**src/rtl/debug_pipeline_sequencer.sv**
```systemverilog
// Debug-unit sequencer: runs or single-steps the pipeline from UART commands and
// streams a PC / register file / cycle-count frame to the UART transmitter.
module debug_pipeline_sequencer #(
    parameter int CANT_REGISTROS      = 32,
    parameter int CANT_BITS_REGISTROS = 32,
    parameter int CANT_BITS_ADDR      = 11,
    parameter int CANT_BITS_CMD       = 8
) (
    input  logic                              i_clock,
    input  logic                              i_soft_reset,
    input  logic                              i_cmd_valid,
    input  logic [CANT_BITS_CMD-1:0]          i_cmd,
    input  logic                              i_halt_detected,
    input  logic [CANT_BITS_ADDR-1:0]         i_pc,
    output logic                              o_enable_pipeline,
    output logic [$clog2(CANT_REGISTROS)-1:0] o_reg_read_addr,
    input  logic [CANT_BITS_REGISTROS-1:0]    i_reg_data,
    output logic [7:0]                        o_tx_data,
    output logic                              o_tx_start,
    input  logic                              i_tx_done,
    output logic                              o_busy,
    output logic                              o_halted
);

    localparam int ADDR_W    = $clog2(CANT_REGISTROS);
    localparam int ITEM_W    = $clog2(CANT_REGISTROS + 2);
    localparam int SHIFT_W   = (CANT_BITS_REGISTROS > 32) ? CANT_BITS_REGISTROS : 32;
    localparam int BYTE_W    = $clog2(SHIFT_W / 8 + 1);
    localparam int PC_SHIFT  = SHIFT_W - 16;
    localparam int CNT_SHIFT = SHIFT_W - 32;
    localparam int REG_SHIFT = SHIFT_W - CANT_BITS_REGISTROS;

    localparam logic [ITEM_W-1:0] LAST_ITEM   = ITEM_W'(CANT_REGISTROS + 1);
    localparam logic [BYTE_W-1:0] PC_BYTES    = BYTE_W'(2);
    localparam logic [BYTE_W-1:0] CNT_BYTES   = BYTE_W'(4);
    localparam logic [BYTE_W-1:0] REG_BYTES_W = BYTE_W'(CANT_BITS_REGISTROS / 8);

    localparam logic [CANT_BITS_CMD-1:0] CMD_RUN  = CANT_BITS_CMD'(1);
    localparam logic [CANT_BITS_CMD-1:0] CMD_STEP = CANT_BITS_CMD'(2);
    localparam logic [CANT_BITS_CMD-1:0] CMD_DUMP = CANT_BITS_CMD'(3);
    localparam logic [CANT_BITS_CMD-1:0] CMD_STOP = CANT_BITS_CMD'(4);

    typedef enum logic [2:0] {
        ST_IDLE    = 3'd0,
        ST_RUN     = 3'd1,
        ST_STEP    = 3'd2,
        ST_LOAD    = 3'd3,
        ST_SEND    = 3'd4,
        ST_WAIT_TX = 3'd5
    } state_t;

    state_t              state_r;
    logic                enable_r;
    logic [ADDR_W-1:0]   addr_r;
    logic [7:0]          tx_data_r;
    logic                tx_start_r;
    logic                busy_r;
    logic                halted_r;
    logic [31:0]         cycle_cnt_r;
    logic [ITEM_W-1:0]   item_r;
    logic [BYTE_W-1:0]   bytes_left_r;
    logic [SHIFT_W-1:0]  shift_r;
    logic                load_phase_r;

    logic                cmd_run_s;
    logic                cmd_step_s;
    logic                cmd_dump_s;
    logic                cmd_stop_s;
    logic                is_reg_item_s;
    logic [15:0]         pc16_s;

    // Item 0 is the PC, items 1..CANT_REGISTROS are registers, the last is the counter.
    function automatic logic [BYTE_W-1:0] item_bytes(input logic [ITEM_W-1:0] item);
        if (item == ITEM_W'(0)) begin
            return PC_BYTES;
        end else if (item == LAST_ITEM) begin
            return CNT_BYTES;
        end else begin
            return REG_BYTES_W;
        end
    endfunction

    assign cmd_run_s     = i_cmd_valid && (i_cmd == CMD_RUN);
    assign cmd_step_s    = i_cmd_valid && (i_cmd == CMD_STEP);
    assign cmd_dump_s    = i_cmd_valid && (i_cmd == CMD_DUMP);
    assign cmd_stop_s    = i_cmd_valid && (i_cmd == CMD_STOP);
    assign is_reg_item_s = (item_r != ITEM_W'(0)) && (item_r != LAST_ITEM);
    assign pc16_s        = 16'(i_pc);

    // Control FSM: command decode, pipeline enable and byte-wise frame serialisation
    always_ff @(posedge i_clock) begin
        if (i_soft_reset) begin
            state_r      <= ST_IDLE;
            enable_r     <= 1'b0;
            addr_r       <= '0;
            tx_data_r    <= 8'h00;
            tx_start_r   <= 1'b0;
            busy_r       <= 1'b0;
            item_r       <= '0;
            bytes_left_r <= '0;
            shift_r      <= '0;
            load_phase_r <= 1'b0;
        end else begin
            tx_start_r <= 1'b0;
            case (state_r)
                ST_IDLE: begin
                    if (cmd_run_s && !halted_r) begin
                        state_r  <= ST_RUN;
                        enable_r <= 1'b1;
                        busy_r   <= 1'b1;
                    end else if (cmd_step_s && !halted_r) begin
                        state_r  <= ST_STEP;
                        enable_r <= 1'b1;
                        busy_r   <= 1'b1;
                    end else if (cmd_dump_s) begin
                        state_r      <= ST_LOAD;
                        busy_r       <= 1'b1;
                        item_r       <= '0;
                        load_phase_r <= 1'b0;
                    end else begin
                        state_r <= ST_IDLE;
                    end
                end
                ST_RUN: begin
                    // Halt and STOP both end the run the same way; o_halted tracks halt separately.
                    if (i_halt_detected || cmd_stop_s) begin
                        state_r      <= ST_LOAD;
                        enable_r     <= 1'b0;
                        item_r       <= '0;
                        load_phase_r <= 1'b0;
                    end else begin
                        enable_r <= 1'b1;
                    end
                end
                ST_STEP: begin
                    state_r      <= ST_LOAD;
                    enable_r     <= 1'b0;
                    item_r       <= '0;
                    load_phase_r <= 1'b0;
                end
                ST_LOAD: begin
                    if (!load_phase_r) begin
                        load_phase_r <= 1'b1;
                        if (is_reg_item_s) begin
                            addr_r <= ADDR_W'(item_r - ITEM_W'(1));
                        end else if (item_r == ITEM_W'(0)) begin
                            shift_r <= SHIFT_W'(pc16_s) << PC_SHIFT;
                        end else begin
                            shift_r <= SHIFT_W'(cycle_cnt_r) << CNT_SHIFT;
                        end
                    end else begin
                        load_phase_r <= 1'b0;
                        bytes_left_r <= item_bytes(item_r);
                        state_r      <= ST_SEND;
                        if (is_reg_item_s) begin
                            shift_r <= SHIFT_W'(i_reg_data) << REG_SHIFT;
                        end else begin
                            shift_r <= shift_r;
                        end
                    end
                end
                ST_SEND: begin
                    tx_data_r  <= shift_r[SHIFT_W-1 -: 8];
                    tx_start_r <= 1'b1;
                    state_r    <= ST_WAIT_TX;
                end
                ST_WAIT_TX: begin
                    if (i_tx_done) begin
                        if (bytes_left_r > BYTE_W'(1)) begin
                            shift_r      <= shift_r << 4'd8;
                            bytes_left_r <= bytes_left_r - BYTE_W'(1);
                            state_r      <= ST_SEND;
                        end else if (item_r != LAST_ITEM) begin
                            item_r       <= item_r + ITEM_W'(1);
                            load_phase_r <= 1'b0;
                            state_r      <= ST_LOAD;
                        end else begin
                            item_r       <= '0;
                            bytes_left_r <= '0;
                            busy_r       <= 1'b0;
                            state_r      <= ST_IDLE;
                        end
                    end else begin
                        state_r <= ST_WAIT_TX;
                    end
                end
                default: begin
                    state_r  <= ST_IDLE;
                    enable_r <= 1'b0;
                    busy_r   <= 1'b0;
                end
            endcase
        end
    end

    // Saturating count of enabled pipeline cycles
    always_ff @(posedge i_clock) begin
        if (i_soft_reset) begin
            cycle_cnt_r <= 32'h0000_0000;
        end else if (enable_r && (cycle_cnt_r != 32'hFFFF_FFFF)) begin
            cycle_cnt_r <= cycle_cnt_r + 32'd1;
        end else begin
            cycle_cnt_r <= cycle_cnt_r;
        end
    end

    // Sticky halt flag, only a halt seen while the pipeline is enabled counts
    always_ff @(posedge i_clock) begin
        if (i_soft_reset) begin
            halted_r <= 1'b0;
        end else if (enable_r && i_halt_detected) begin
            halted_r <= 1'b1;
        end else begin
            halted_r <= halted_r;
        end
    end

    assign o_enable_pipeline = enable_r;
    assign o_reg_read_addr   = addr_r;
    assign o_tx_data         = tx_data_r;
    assign o_tx_start        = tx_start_r;
    assign o_busy            = busy_r;
    assign o_halted          = halted_r;

endmodule

```
**config.mk**
```make
export PLATFORM = asap7
export DESIGN_NAME = debug_pipeline_sequencer
export DESIGN_NICKNAME = d
export VERILOG_FILES = /design/src/rtl/debug_pipeline_sequencer.sv
export SDC_FILE = /design/constraint.sdc
export NUM_CORES = 1
export LEC_CHECK = 0
export BUFFER_PORTS_ARGS = -buffer_cell BUFx2_ASAP7_75t_R
export CORE_ASPECT_RATIO = 0.7
export CORE_MARGIN = 0.75
export CORE_UTILIZATION = 45
export CORNER = BC
export CTS_BUF_LIST = BUFx16f_ASAP7_75t_R
export CTS_CLUSTER_DIAMETER = 15
export CTS_CLUSTER_SIZE = 24
export DETAILED_ROUTE_END_ITERATION = 7
export HOLD_SLACK_MARGIN = 12.0
export MAX_ROUTING_LAYER = M5
export PLACE_DENSITY = 0.71
export SETUP_SLACK_MARGIN = 20.0
export SLEW_MARGIN = 15
export SYNTH_ARGS = -nofsm -noshare
export SYNTH_HDL_FRONTEND = slang
export SYNTH_SLANG_ARGS = --single-unit
```
**constraint.sdc**
```tcl
# times in ps, capacitances in fF
create_clock -name i_clock -period 400 [get_ports i_clock]
set_input_delay 20 -clock i_clock [delete_from_list [all_inputs] [get_ports i_clock]]
set_output_delay 20 -clock i_clock [all_outputs]
set_load 0.5 [all_outputs]
```
After elaboration in Yosys (flattened, before gate mapping)
Index checks and enable logic that the tools add are counted.
{"block": "totals", "ram_bits": 0, "mem_bits_ro": 0, "latch_bits": 0, "memories": 0, "word_cells": 124, "regBits": 94}
{"block": "classes", "eq_ne": 26, "n_reduce_logical": 27, "magnitude_cmp": 1, "shift": 0, "div": 0, "n_mul": 0, "addsub": 4, "n_mux": 51, "bitwise": 3}
{"op": "32-bit two-way mux", "count": 6}
{"op": "32-bit case mux with 2 select lines", "count": 1}
{"op": "6-bit two-way mux", "count": 7}
{"op": "32-bit by 1-bit adder with 32-bit output (second input constant)", "count": 1}
{"op": "32-bit != test (second input constant)", "count": 1}
{"op": "3-bit two-way mux", "count": 9}
{"op": "6-bit case mux with 4 select lines", "count": 1}
{"op": "2-bit != test (second input constant)", "count": 10}
{"op": "1-bit two-way mux", "count": 18}
{"op": "3-bit case mux with 6 select lines", "count": 1}
{"op": "8-bit by 2-bit equality test with 1-bit output (second input constant)", "count": 2}
{"op": "3-bit != test (second input constant)", "count": 4}
{"op": "5-bit AND reduction", "count": 2}
{"op": "1-bit logical AND", "count": 9}
{"op": "8-bit by 1-bit equality test with 1-bit output (second input constant)", "count": 1}
{"op": "8-bit by 3-bit equality test with 1-bit output (second input constant)", "count": 1}
{"op": "2-bit two-way mux", "count": 4}
{"op": "8-bit AND reduction", "count": 1}
{"op": "7-bit AND reduction", "count": 1}
{"op": "6-bit by 1-bit adder with 6-bit output (second input constant)", "count": 1}
{"op": "3-bit by 2-bit equality test with 1-bit output (second input constant)", "count": 2}
{"op": "3-bit equality test (second input constant)", "count": 2}
{"op": "6-bit zero test", "count": 1}
{"op": "6-bit != test (second input constant)", "count": 1}
{"op": "21 further kinds", "count": 25}

Longest topological paths before layout
Gate-level depths: netlist (run 1).
{"block": "logic_depth", "ltp_word": 6, "ltp_mapped": 8, "mapped_depth_nobuf": 5}

Worst setup path after synthesis (run 1)
OpenSTA, ideal clock, no wires.
{"block": "synth_path", "kind": "register -> register", "startpoint": "register cycle_cnt_r[17]", "endpoint": "register cycle_cnt_r[22]", "path_buffers": 2, "setup_slack_ps": 159.0, "path_stages_with_launch": 8, "t_arrival_ps": 225.8, "path_cell_list": "DFFHQNx1 -> OR5x1 -> BUFx3 -> OR5x2 -> BUFx6f -> OR3x2 -> NAND2x2 -> AND3x2"}
{"block": "synth_between", "elab_chain_len": 2}
{"element": "start: declaration", "line": "59", "text": "logic [31:0] cycle_cnt_r;"}
{"element": "start signal: assignment", "line": "201", "text": "cycle_cnt_r <= cycle_cnt_r + 32'd1;"}
{"element": "start signal: assignment", "line": "203", "text": "cycle_cnt_r <= cycle_cnt_r;"}
{"element": "branches (longest 2 deep; another with 32-bit by 1-bit adder with 32-bit output)"}
Parallel ways; which one is timed is not known.
A chain may end at the register's enable or synchronous reset.

Worst setup path after layout (run 1)
{"block": "layout_path", "startpoint": "register item_r[2]", "endpoint": "register shift_r[30]"}
{"block": "layout_between", "elab_chain_len": 5}
{"element": "start: declaration", "line": "60", "text": "logic [ITEM_W-1:0] item_r;"}
{"element": "start signal: assignment", "line": "174", "text": "item_r <= item_r + ITEM_W'(1);"}
{"element": "6-bit zero test", "line": "146", "text": "end else if (item_r == ITEM_W'(0)) begin"}
{"element": "32-bit two-way mux", "line": "146"}
{"element": "32-bit two-way mux", "line": "144", "text": "if (is_reg_item_s) begin"}
{"element": "32-bit two-way mux", "line": "142", "text": "if (!load_phase_r) begin"}
{"element": "32-bit case mux with 2 select lines", "line": "105", "text": "case (state_r)"}
{"element": "end signal: assignment", "line": "147", "text": "shift_r <= SHIFT_W'(pc16_s) << PC_SHIFT;"}
{"element": "end signal: assignment", "line": "149", "text": "shift_r <= SHIFT_W'(cycle_cnt_r) << CNT_SHIFT;"}
{"element": "end signal: assignment", "line": "156", "text": "shift_r <= SHIFT_W'(i_reg_data) << REG_SHIFT;"}
{"element": "end: declaration", "line": "62", "text": "logic [SHIFT_W-1:0] shift_r;"}
Several ways; a longest one is shown, not always the timed one. The select of a mux whose other input is x is not followed.

==> results.txt, run 1 <==
vias in the first global route - 5983
Post-synth top flop - DFFHQNx1
PwrDens - 9640 mW/mm²
Final Max Tran Viols - 0
drt via density - 8.24
H-tree depth - 3
Die Span Y - 13.1 µm
vias after detailed routing - 6768
Final period util - 73.2%
FF-to-FF Start - item_r[2]
status - completed
# Max-Cap Violations - 0
post-synthesis cell area - 86.0 µm²
clk buf depth - 2
crit-path max FO - 33
# nets final - 789
Global Route Usage Sum - 12.8%
Rel. slew slack - 47.4%
worst hold stages - 4
Final Hold Vio Count - 0
register area - 27.4 µm²
CTS tree - done
Clk Latency, worst-skew pair - 41 ps
CP Launch Type - flop
#FFs+latches synth - 94
post-synth cell types - 42
reg2reg end - shift_r[30]
largest net degree at the start of global routing - 68
die extent in x - 18.0 µm
sequential area share after synthesis - 31.9%
worst path bufs/invs - 1
CP arrival - 321 ps
Synth top area share - 31.9%
setup TNS - 0 ps
crit path time final - 293 ps
fraction of layout cells with a size suffix above 1 - 36.5%
Sink Count - 94
Peak Freq - 3.42 GHz
crit path cell chain - AND4x1 > OA21x2 > XNOR2x2 > OAI21x1 > BUFx3 > AO21x1
IO buf count - 72
I/O pin count - 73
kind of critical path - flop to flop
row count - 42
CP Capture Type - flop
post-synthesis async set-or-reset flop share - 0%
worst slew pin tran - 168 ps
hpwl dp - 1.36 mm
most frequent cell after synthesis - DFFHQNx1
Synth Warn # - 1
Residual DRC - 0
VDD IR max - 5.03 mV
unrepaired setup endpoints after global routing - no
area occupied by multi-input gates - 50.3 µm²
Clock transition at path regs - 10 ps
CTS resizes - 0
first-pass GRT wire length - 2.97 mm
Critical Path RT - 428 ps
leak pwr - 61.9 nW
area leader, netlist - DFFHQNx1
Layout area overhead - 9.29%
drt initial violations - 236
CP max stage delay - 58 ps
Hold Path End - shift_r[17]
most frequent cells after synthesis - 94 x DFFHQNx1, 88 x INVx1, 78 x OA211x2, 55 x BUFx2
Hold Path Class - input port to flop
number of cells on the critical path - 6
Initial Utilization - 46.1%
WL/cell - 2.32 µm
Placeable Area - 187 µm²
Num CTS Buffers - 9
ANT cells - 0
average footprint of a synthesized cell - 0.123 µm²
worst r2r path cells - 6
delay-heaviest family, CP - compound AO/OA/AOI/OAI gates
RePlAce Congestion - 0.647
GRT Residual Overflow - 0
Routed WL - 1.90 mm
cell with the largest stage delay on the worst path - AND4x1
worst hold margin - 15.1 ps
Routed Antenna Nets - 0
top post-synthesis cells by area - DFFHQNx1 32%, OA211x2 11%, AO21x1 5.2%, NOR2x1 5.2%, BUFx2 4.7%
Post-Route Skew - 5.79 ps
worst hold start - i_reg_data[17]
die area - 236 µm²
R2R setup slack - 107 ps
setup violators final - 0
Syn Inst Count - 702
Initial DRT Pass Iterations - 4
clock root buffer - BUFx16f
Fill cells - 906
syn nets - 758
==> cell type report <==
type | instances | share of cell area, %
clock buffers | 12 | 4.09
multi-input cells | 460 | 53.5
well taps | 84 | 2.61
clock inverters | 3 | 0.233
repair buffers | 80 | 6.37
inverters | 88 | 4.09
flip-flops and latches | 94 | 29.2
==> flip-flops by register name, summed over array words and instances (netlist names) <==
register	flops
state_r	3
item_r	6
o_tx_data	8
shift_r	32
load_phase_r	1
o_reg_read_addr	5
bytes_left_r	3
o_busy	1
cycle_cnt_r	32
o_halted	1
o_enable_pipeline	1
o_tx_start	1
==> timing repair <==
| item | CTS | global route |
|---|---|---|
| hold buffers | 1 | 0 |
| setup buffers | 0 | 0 |
| hold endpoints to repair | 1 | 0 |
==> worst min-delay path, cell delays in order <==
cell and delay, ps:
BUFx2 11, OAI21x1 8, OA22x2 14, AOI211x1 12
==> cells in the final DEF (no fill, tap or decap), types with 13 or more instances in the layout <==
master / instances
AND2x2: 30
AND3x1: 26
AO21x1: 51
AO221x1: 15
AOI211x1: 16
BUFx2: 73
DFFHQNx1: 94
INVx1: 89
NAND2x1: 25
NOR2x1: 51
OA211x2: 78
OA21x2: 21
OAI21x1: 16
OR3x1: 22
OR4x1: 14
XNOR2x2: 13
==> logic make-up (layout without fill, tap and decap cells) <==
kind of cell	Yosys count	after routing	synth area share, %
AO/OA/AOI/OAI	229	229	31.7
XOR/XNOR	13	13	2.42
adder cells (fa/ha/maj)	1	1	0.153
buffers and inverters	148	183	9.73
flip-flops	94	94	31.9
AND/OR/NAND/NOR	217	217	24.1
==> worst max-delay path by stage <==
stage | startpoint | to | slack (ps)
2_1_floorplan | cycle_cnt_r[17] | cycle_cnt_r[22] | 159
3_3_place_gp | item_r[2] | shift_r[10] | 118
3_5_place_dp | item_r[2] | shift_r[10] | 113
4_1_cts | item_r[2] | shift_r[15] | 114
5_1_grt | item_r[2] | shift_r[8] | 100
6_report | item_r[2] | shift_r[30] | 107
==> per-layer routing <==
layer / share of wire [%] / routed length, µm / global-route usage [%] / vias to the layer above
M1: - / - / - / 2577
M2: 43 / 812 / 26.0 / 3656
M3: 43 / 827 / 17.1 / 469
M4: 11 / 212 / 2.82 / 66
M5: 2.7 / 51 / 2.16 / 0
M6: 0 / 0 / - / 0
M7: 0 / 0 / - / -
==> metrics by stage <==
step	worst slack (ps)	instance area (µm²)	instances	util, %	total power [mW]
final	107	94.0	821	50.3	0.907
after global routing	100	94.0	821	50.3	0.924
after CTS	114	94.0	821	50.3	0.910
after detailed placement	113	89.9	805	48.1	0.489
after global placement	118	89.9	805	48.1	0.488
after floorplan	159	86.0	702	-	0.467
==> report_power, final <==
| group | internal [mW] | total (mW) | switching, mW |
|---|---|---|---|
| clock network | 0.275 | 0.427 | 0.152 |
| registers | 0.366 | 0.376 | 0.0105 |
| logic | 0.0476 | 0.103 | 0.0556 |
| total | 0.688 | 0.907 | 0.218 |
Power figures use the tool's default switching activity.
==> run 2: changes to the inputs <==
Settings changed: PLACE_DENSITY 0.71 to 0.73.
Clock period 400 ps to 240 ps, I/O delays scaled along.
==> results.txt, run 2 (same netlist as run 1, synthesis figures left out) <==
Num CTS Buffers - 9
setup TNS - 0 ps
worst slew pin tran - 113 ps
setup violators final - 0
Cell Area, Placed - 93.2 µm²
leak pwr - 68.7 nW
delay-heaviest family, CP - simple AND/OR/NAND/NOR gates
# Max-Cap Violations - 0
Post-Route Skew - 3.66 ps
kind of critical path - flop to flop
WL/cell - 2.20 µm
CP Capture Type - flop
clock root buffer - BUFx16f
VDD IR max - 10.7 mV
cell with the largest stage delay on the worst path - DFFHQNx1
CP max stage delay - 46 ps
Critical Path RT - 274 ps
drt via density - 7.82
Initial DRT Pass Iterations - 4
drt initial violations - 306
placed insts - 839
Placeable Area - 187 µm²
Routed Antenna Nets - 0
crit path cell chain - OR4x1 > OR3x4 > OA31x2 > AO21x1 > OA211x2
Initial Utilization - 46.1%
Hold Path Class - input port to flop
Clock transition at path regs - 10 ps
# nets final - 840
IO buf count - 72
clk buf depth - 2
CP Launch Type - flop
worst path bufs/invs - 0
Clk Latency, worst-skew pair - 39 ps
Peak Freq - 4.55 GHz
largest net degree at the start of global routing - 52
most frequent cells in the layout - 93 x DFFHQNx1, 88 x INVx1, 85 x BUFx2
CP arrival - 254 ps
status - completed
die area - 236 µm²
I/O pin count - 73
crit path time final - 220 ps
worst hold margin - 14.3 ps
Fill cells - 931
RePlAce Congestion - 0.643
vias in the first global route - 6350
row count - 42
die extent in x - 18.0 µm
ANT cells - 0
vias after detailed routing - 6831
Final Max Tran Viols - 0
Sink Count - 94
Rel. slew slack - 64.6%
CTS tree - done
fraction of layout cells with a size suffix above 1 - 41.1%
design area - 98.7 µm²
first-pass GRT wire length - 3.02 mm
final core occ - 52.8%
Routed WL - 1.92 mm
crit-path max FO - 12
Die Span Y - 13.1 µm
unrepaired setup endpoints after global routing - yes
PwrDens - 15200 mW/mm²
most common cell after layout, fill and taps aside - DFFHQNx1
Layout area overhead - 14.7%
Global Route Usage Sum - 13.0%
hpwl dp - 1.41 mm
H-tree depth - 3
final cell count without fillers - 873
Final period util - 91.6%
GRT Residual Overflow - 0
Final Hold Vio Count - 0
Residual DRC - 0
-- run 2: where the power goes --
part           total, mW  switching [mW]  internal (mW)
clock network      0.689           0.262          0.428
registers          0.626          0.0154          0.610
logic              0.188          0.0987         0.0892
total               1.50           0.376           1.13
-- run 2: cell type report --
| type | count | area, µm² | area share (%) |
|---|---|---|---|
| multi-input cells | 460 | 50.4 | 51.1 |
| repair buffers | 131 | 10.6 | 10.7 |
| well taps | 84 | 2.45 | 2.48 |
| inverters | 88 | 3.85 | 3.90 |
| clock inverters | 5 | 0.423 | 0.428 |
| clock buffers | 11 | 3.53 | 3.58 |
| flip-flops and latches | 94 | 27.4 | 27.8 |
-- run 2: through the flow --
stage	setup WS [ps]	power (mW)
floorplan	3.69	0.782
global placement	18.2	0.820
detailed placement	13.8	0.821
CTS	21.5	1.51
global route	17.5	1.53
finish	20.3	1.50
-- run 2: layer usage --
metal  up-vias  track usage [%]  share of wire [%]  wire [µm]
M4          59             3.14                 12        226
M7           -                -                  0          0
M2        3607             24.8                 40        774
M1        2679                -                  -          -
M5           0             2.04                2.7         52
M6           0                -                  0          0
M3         486             18.7                 45        865
-- run 2: what timing repair did --
action,in CTS,in global routing
pin swaps,4,4
resized for setup,0,4
setup buffers,3,2
hold buffers,13,0
setup endpoints to repair,6,27
endpoints found under the hold margin,12,0
-- run 2: worst paths after layout --
| check | from | endpoint | slack (ps) | cells after the start |
|---|---|---|---|---|
| worst max-delay path | cycle_cnt_r[7] | cycle_cnt_r[2] | 20 | 5 |
| worst min register to register | cycle_cnt_r[31] | cycle_cnt_r[31] | 40 | 1 |
| worst min-delay path | i_soft_reset | cycle_cnt_r[31] | 14 | 3 |
| worst max register to register | cycle_cnt_r[7] | cycle_cnt_r[2] | 20 | 5 |
-- run 2: tightest hold or removal path, delay by kind of cell --
kind            cells  cell delay [ps]
compound gates      1               10
buf+inv             2               33
==> run 3: changes to the inputs <==
Settings changed: ABC_CLOCK_PERIOD_IN_PS set to 240, CELL_PAD_IN_SITES_DETAIL_PLACEMENT set to 1, CELL_PAD_IN_SITES_GLOBAL_PLACEMENT set to 1, CORE_UTILIZATION 45 to 42, PLACE_DENSITY 0.73 to 0.83, SKIP_CTS_REPAIR_TIMING set to 1.
==> results.txt, run 3 (same netlist as run 1, synthesis figures left out) <==
CP Launch Type - flop
worst hold margin - 14.8 ps
Routed Antenna Nets - 0
Die Span Y - 13.5 µm
hpwl dp - 1.56 mm
crit-path max FO - 6
most frequent cells in the layout - 94 x DFFHQNx1, 88 x INVx1, 85 x BUFx2
Peak Freq - 4.57 GHz
final core occ - 49.6%
Placeable Area - 203 µm²
ANT cells - 0
CTS tree - done
crit path time final - 219 ps
Residual DRC - 0
VDD IR max - 7.39 mV
Sink Count - 94
row count - 44
GRT Residual Overflow - 0
CP Capture Type - flop
worst slew pin tran - 144 ps
IO buf count - 72
I/O pin count - 73
Global Route Usage Sum - 13.4%
Layout area overhead - 16.8%
fraction of layout cells with a size suffix above 1 - 41.4%
placed insts - 847
Routed WL - 2.15 mm
kind of critical path - flop to flop
Fill cells - 1339
Critical Path RT - 274 ps
clock root buffer - BUFx16f
Final Max Tran Viols - 0
Num CTS Buffers - 9
vias in the first global route - 6415
# Max-Cap Violations - 0
Setup WS post-layout - 21.1 ps
vias after detailed routing - 6920
CP arrival - 253 ps
die area - 251 µm²
Clk Latency, worst-skew pair - 40 ps
Final period util - 91.2%
largest net degree at the start of global routing - 52
# nets final - 846
Clock transition at path regs - 11 ps
clk buf depth - 2
pre-CTS WS - 6.90 ps
leak pwr - 69.3 nW
final cell count without fillers - 883
WL/cell - 2.44 µm
Initial DRT Pass Iterations - 4
Post-Route Skew - 4.02 ps
Initial Utilization - 42.4%
status - completed
Rel. slew slack - 55.1%
setup TNS - 0 ps
most common cell after layout, fill and taps aside - DFFHQNx1
drt via density - 7.84
Final Hold Vio Count - 0
die extent in x - 18.6 µm
unrepaired setup endpoints after global routing - no
drt initial violations - 256
first-pass GRT wire length - 3.30 mm
PwrDens - 15300 mW/mm²
Hold Path Class - input port to flop
H-tree depth - 3
setup violators final - 0
RePlAce Congestion - 0.640
R2R setup slack - 21 ps
[run 3: cell type report]
| class | instances | area, µm² | share of cell area (%) |
|---|---|---|---|
| Clock buffer | 11 | 3.53 | 3.51 |
| Clock inverter | 5 | 1.39 | 1.38 |
| Inverter | 88 | 3.85 | 3.83 |
| Multi-Input combinational cell | 463 | 51.0 | 50.7 |
| Sequential cell | 94 | 27.4 | 27.3 |
| Tap cell | 88 | 2.57 | 2.55 |
| Timing Repair Buffer | 134 | 10.7 | 10.7 |
[run 3: where the power goes]
group / switching [mW] / total (mW) / internal (mW)
clock network: 0.283 / 0.719 / 0.435
registers: 0.0115 / 0.620 / 0.609
logic: 0.105 / 0.197 / 0.0928
[run 3: routing by layer]
| layer | wire length (µm) | global-route usage [%] | vias up |
|---|---|---|---|
| M1 | - | - | 2700 |
| M2 | 881 | 26.0 | 3743 |
| M3 | 1020 | 19.6 | 416 |
| M4 | 206 | 2.65 | 61 |
| M5 | 46 | 1.86 | 0 |
| M6 | 0 | - | 0 |
| M7 | 0 | - | - |
[run 3: through the flow]
stage	power [mW]	instance area, µm²
6_report	1.54	100
5_1_grt	1.57	100
4_1_cts	1.53	98.5
3_5_place_dp	0.824	93.6
3_3_place_gp	0.822	93.6
2_1_floorplan	0.782	86.2
[run 3: path summary, 6_finish.rpt]
kind / from / endpoint / cells past startpoint
setup / recovery: cycle_cnt_r[20] / cycle_cnt_r[2] / 5
hold / removal: i_tx_done / state_r[1] / 3
setup reg to reg: cycle_cnt_r[20] / cycle_cnt_r[2] / 5
hold reg to reg: cycle_cnt_r[4] / cycle_cnt_r[4] / 1
[run 3: worst max-delay path, cell delays in order (launching register included)]
cell and delay (ps):
DFFHQNx1 42, OR5x1 41, OR5x2 53, OA31x2 32
AO21x1 19, OA211x2 25
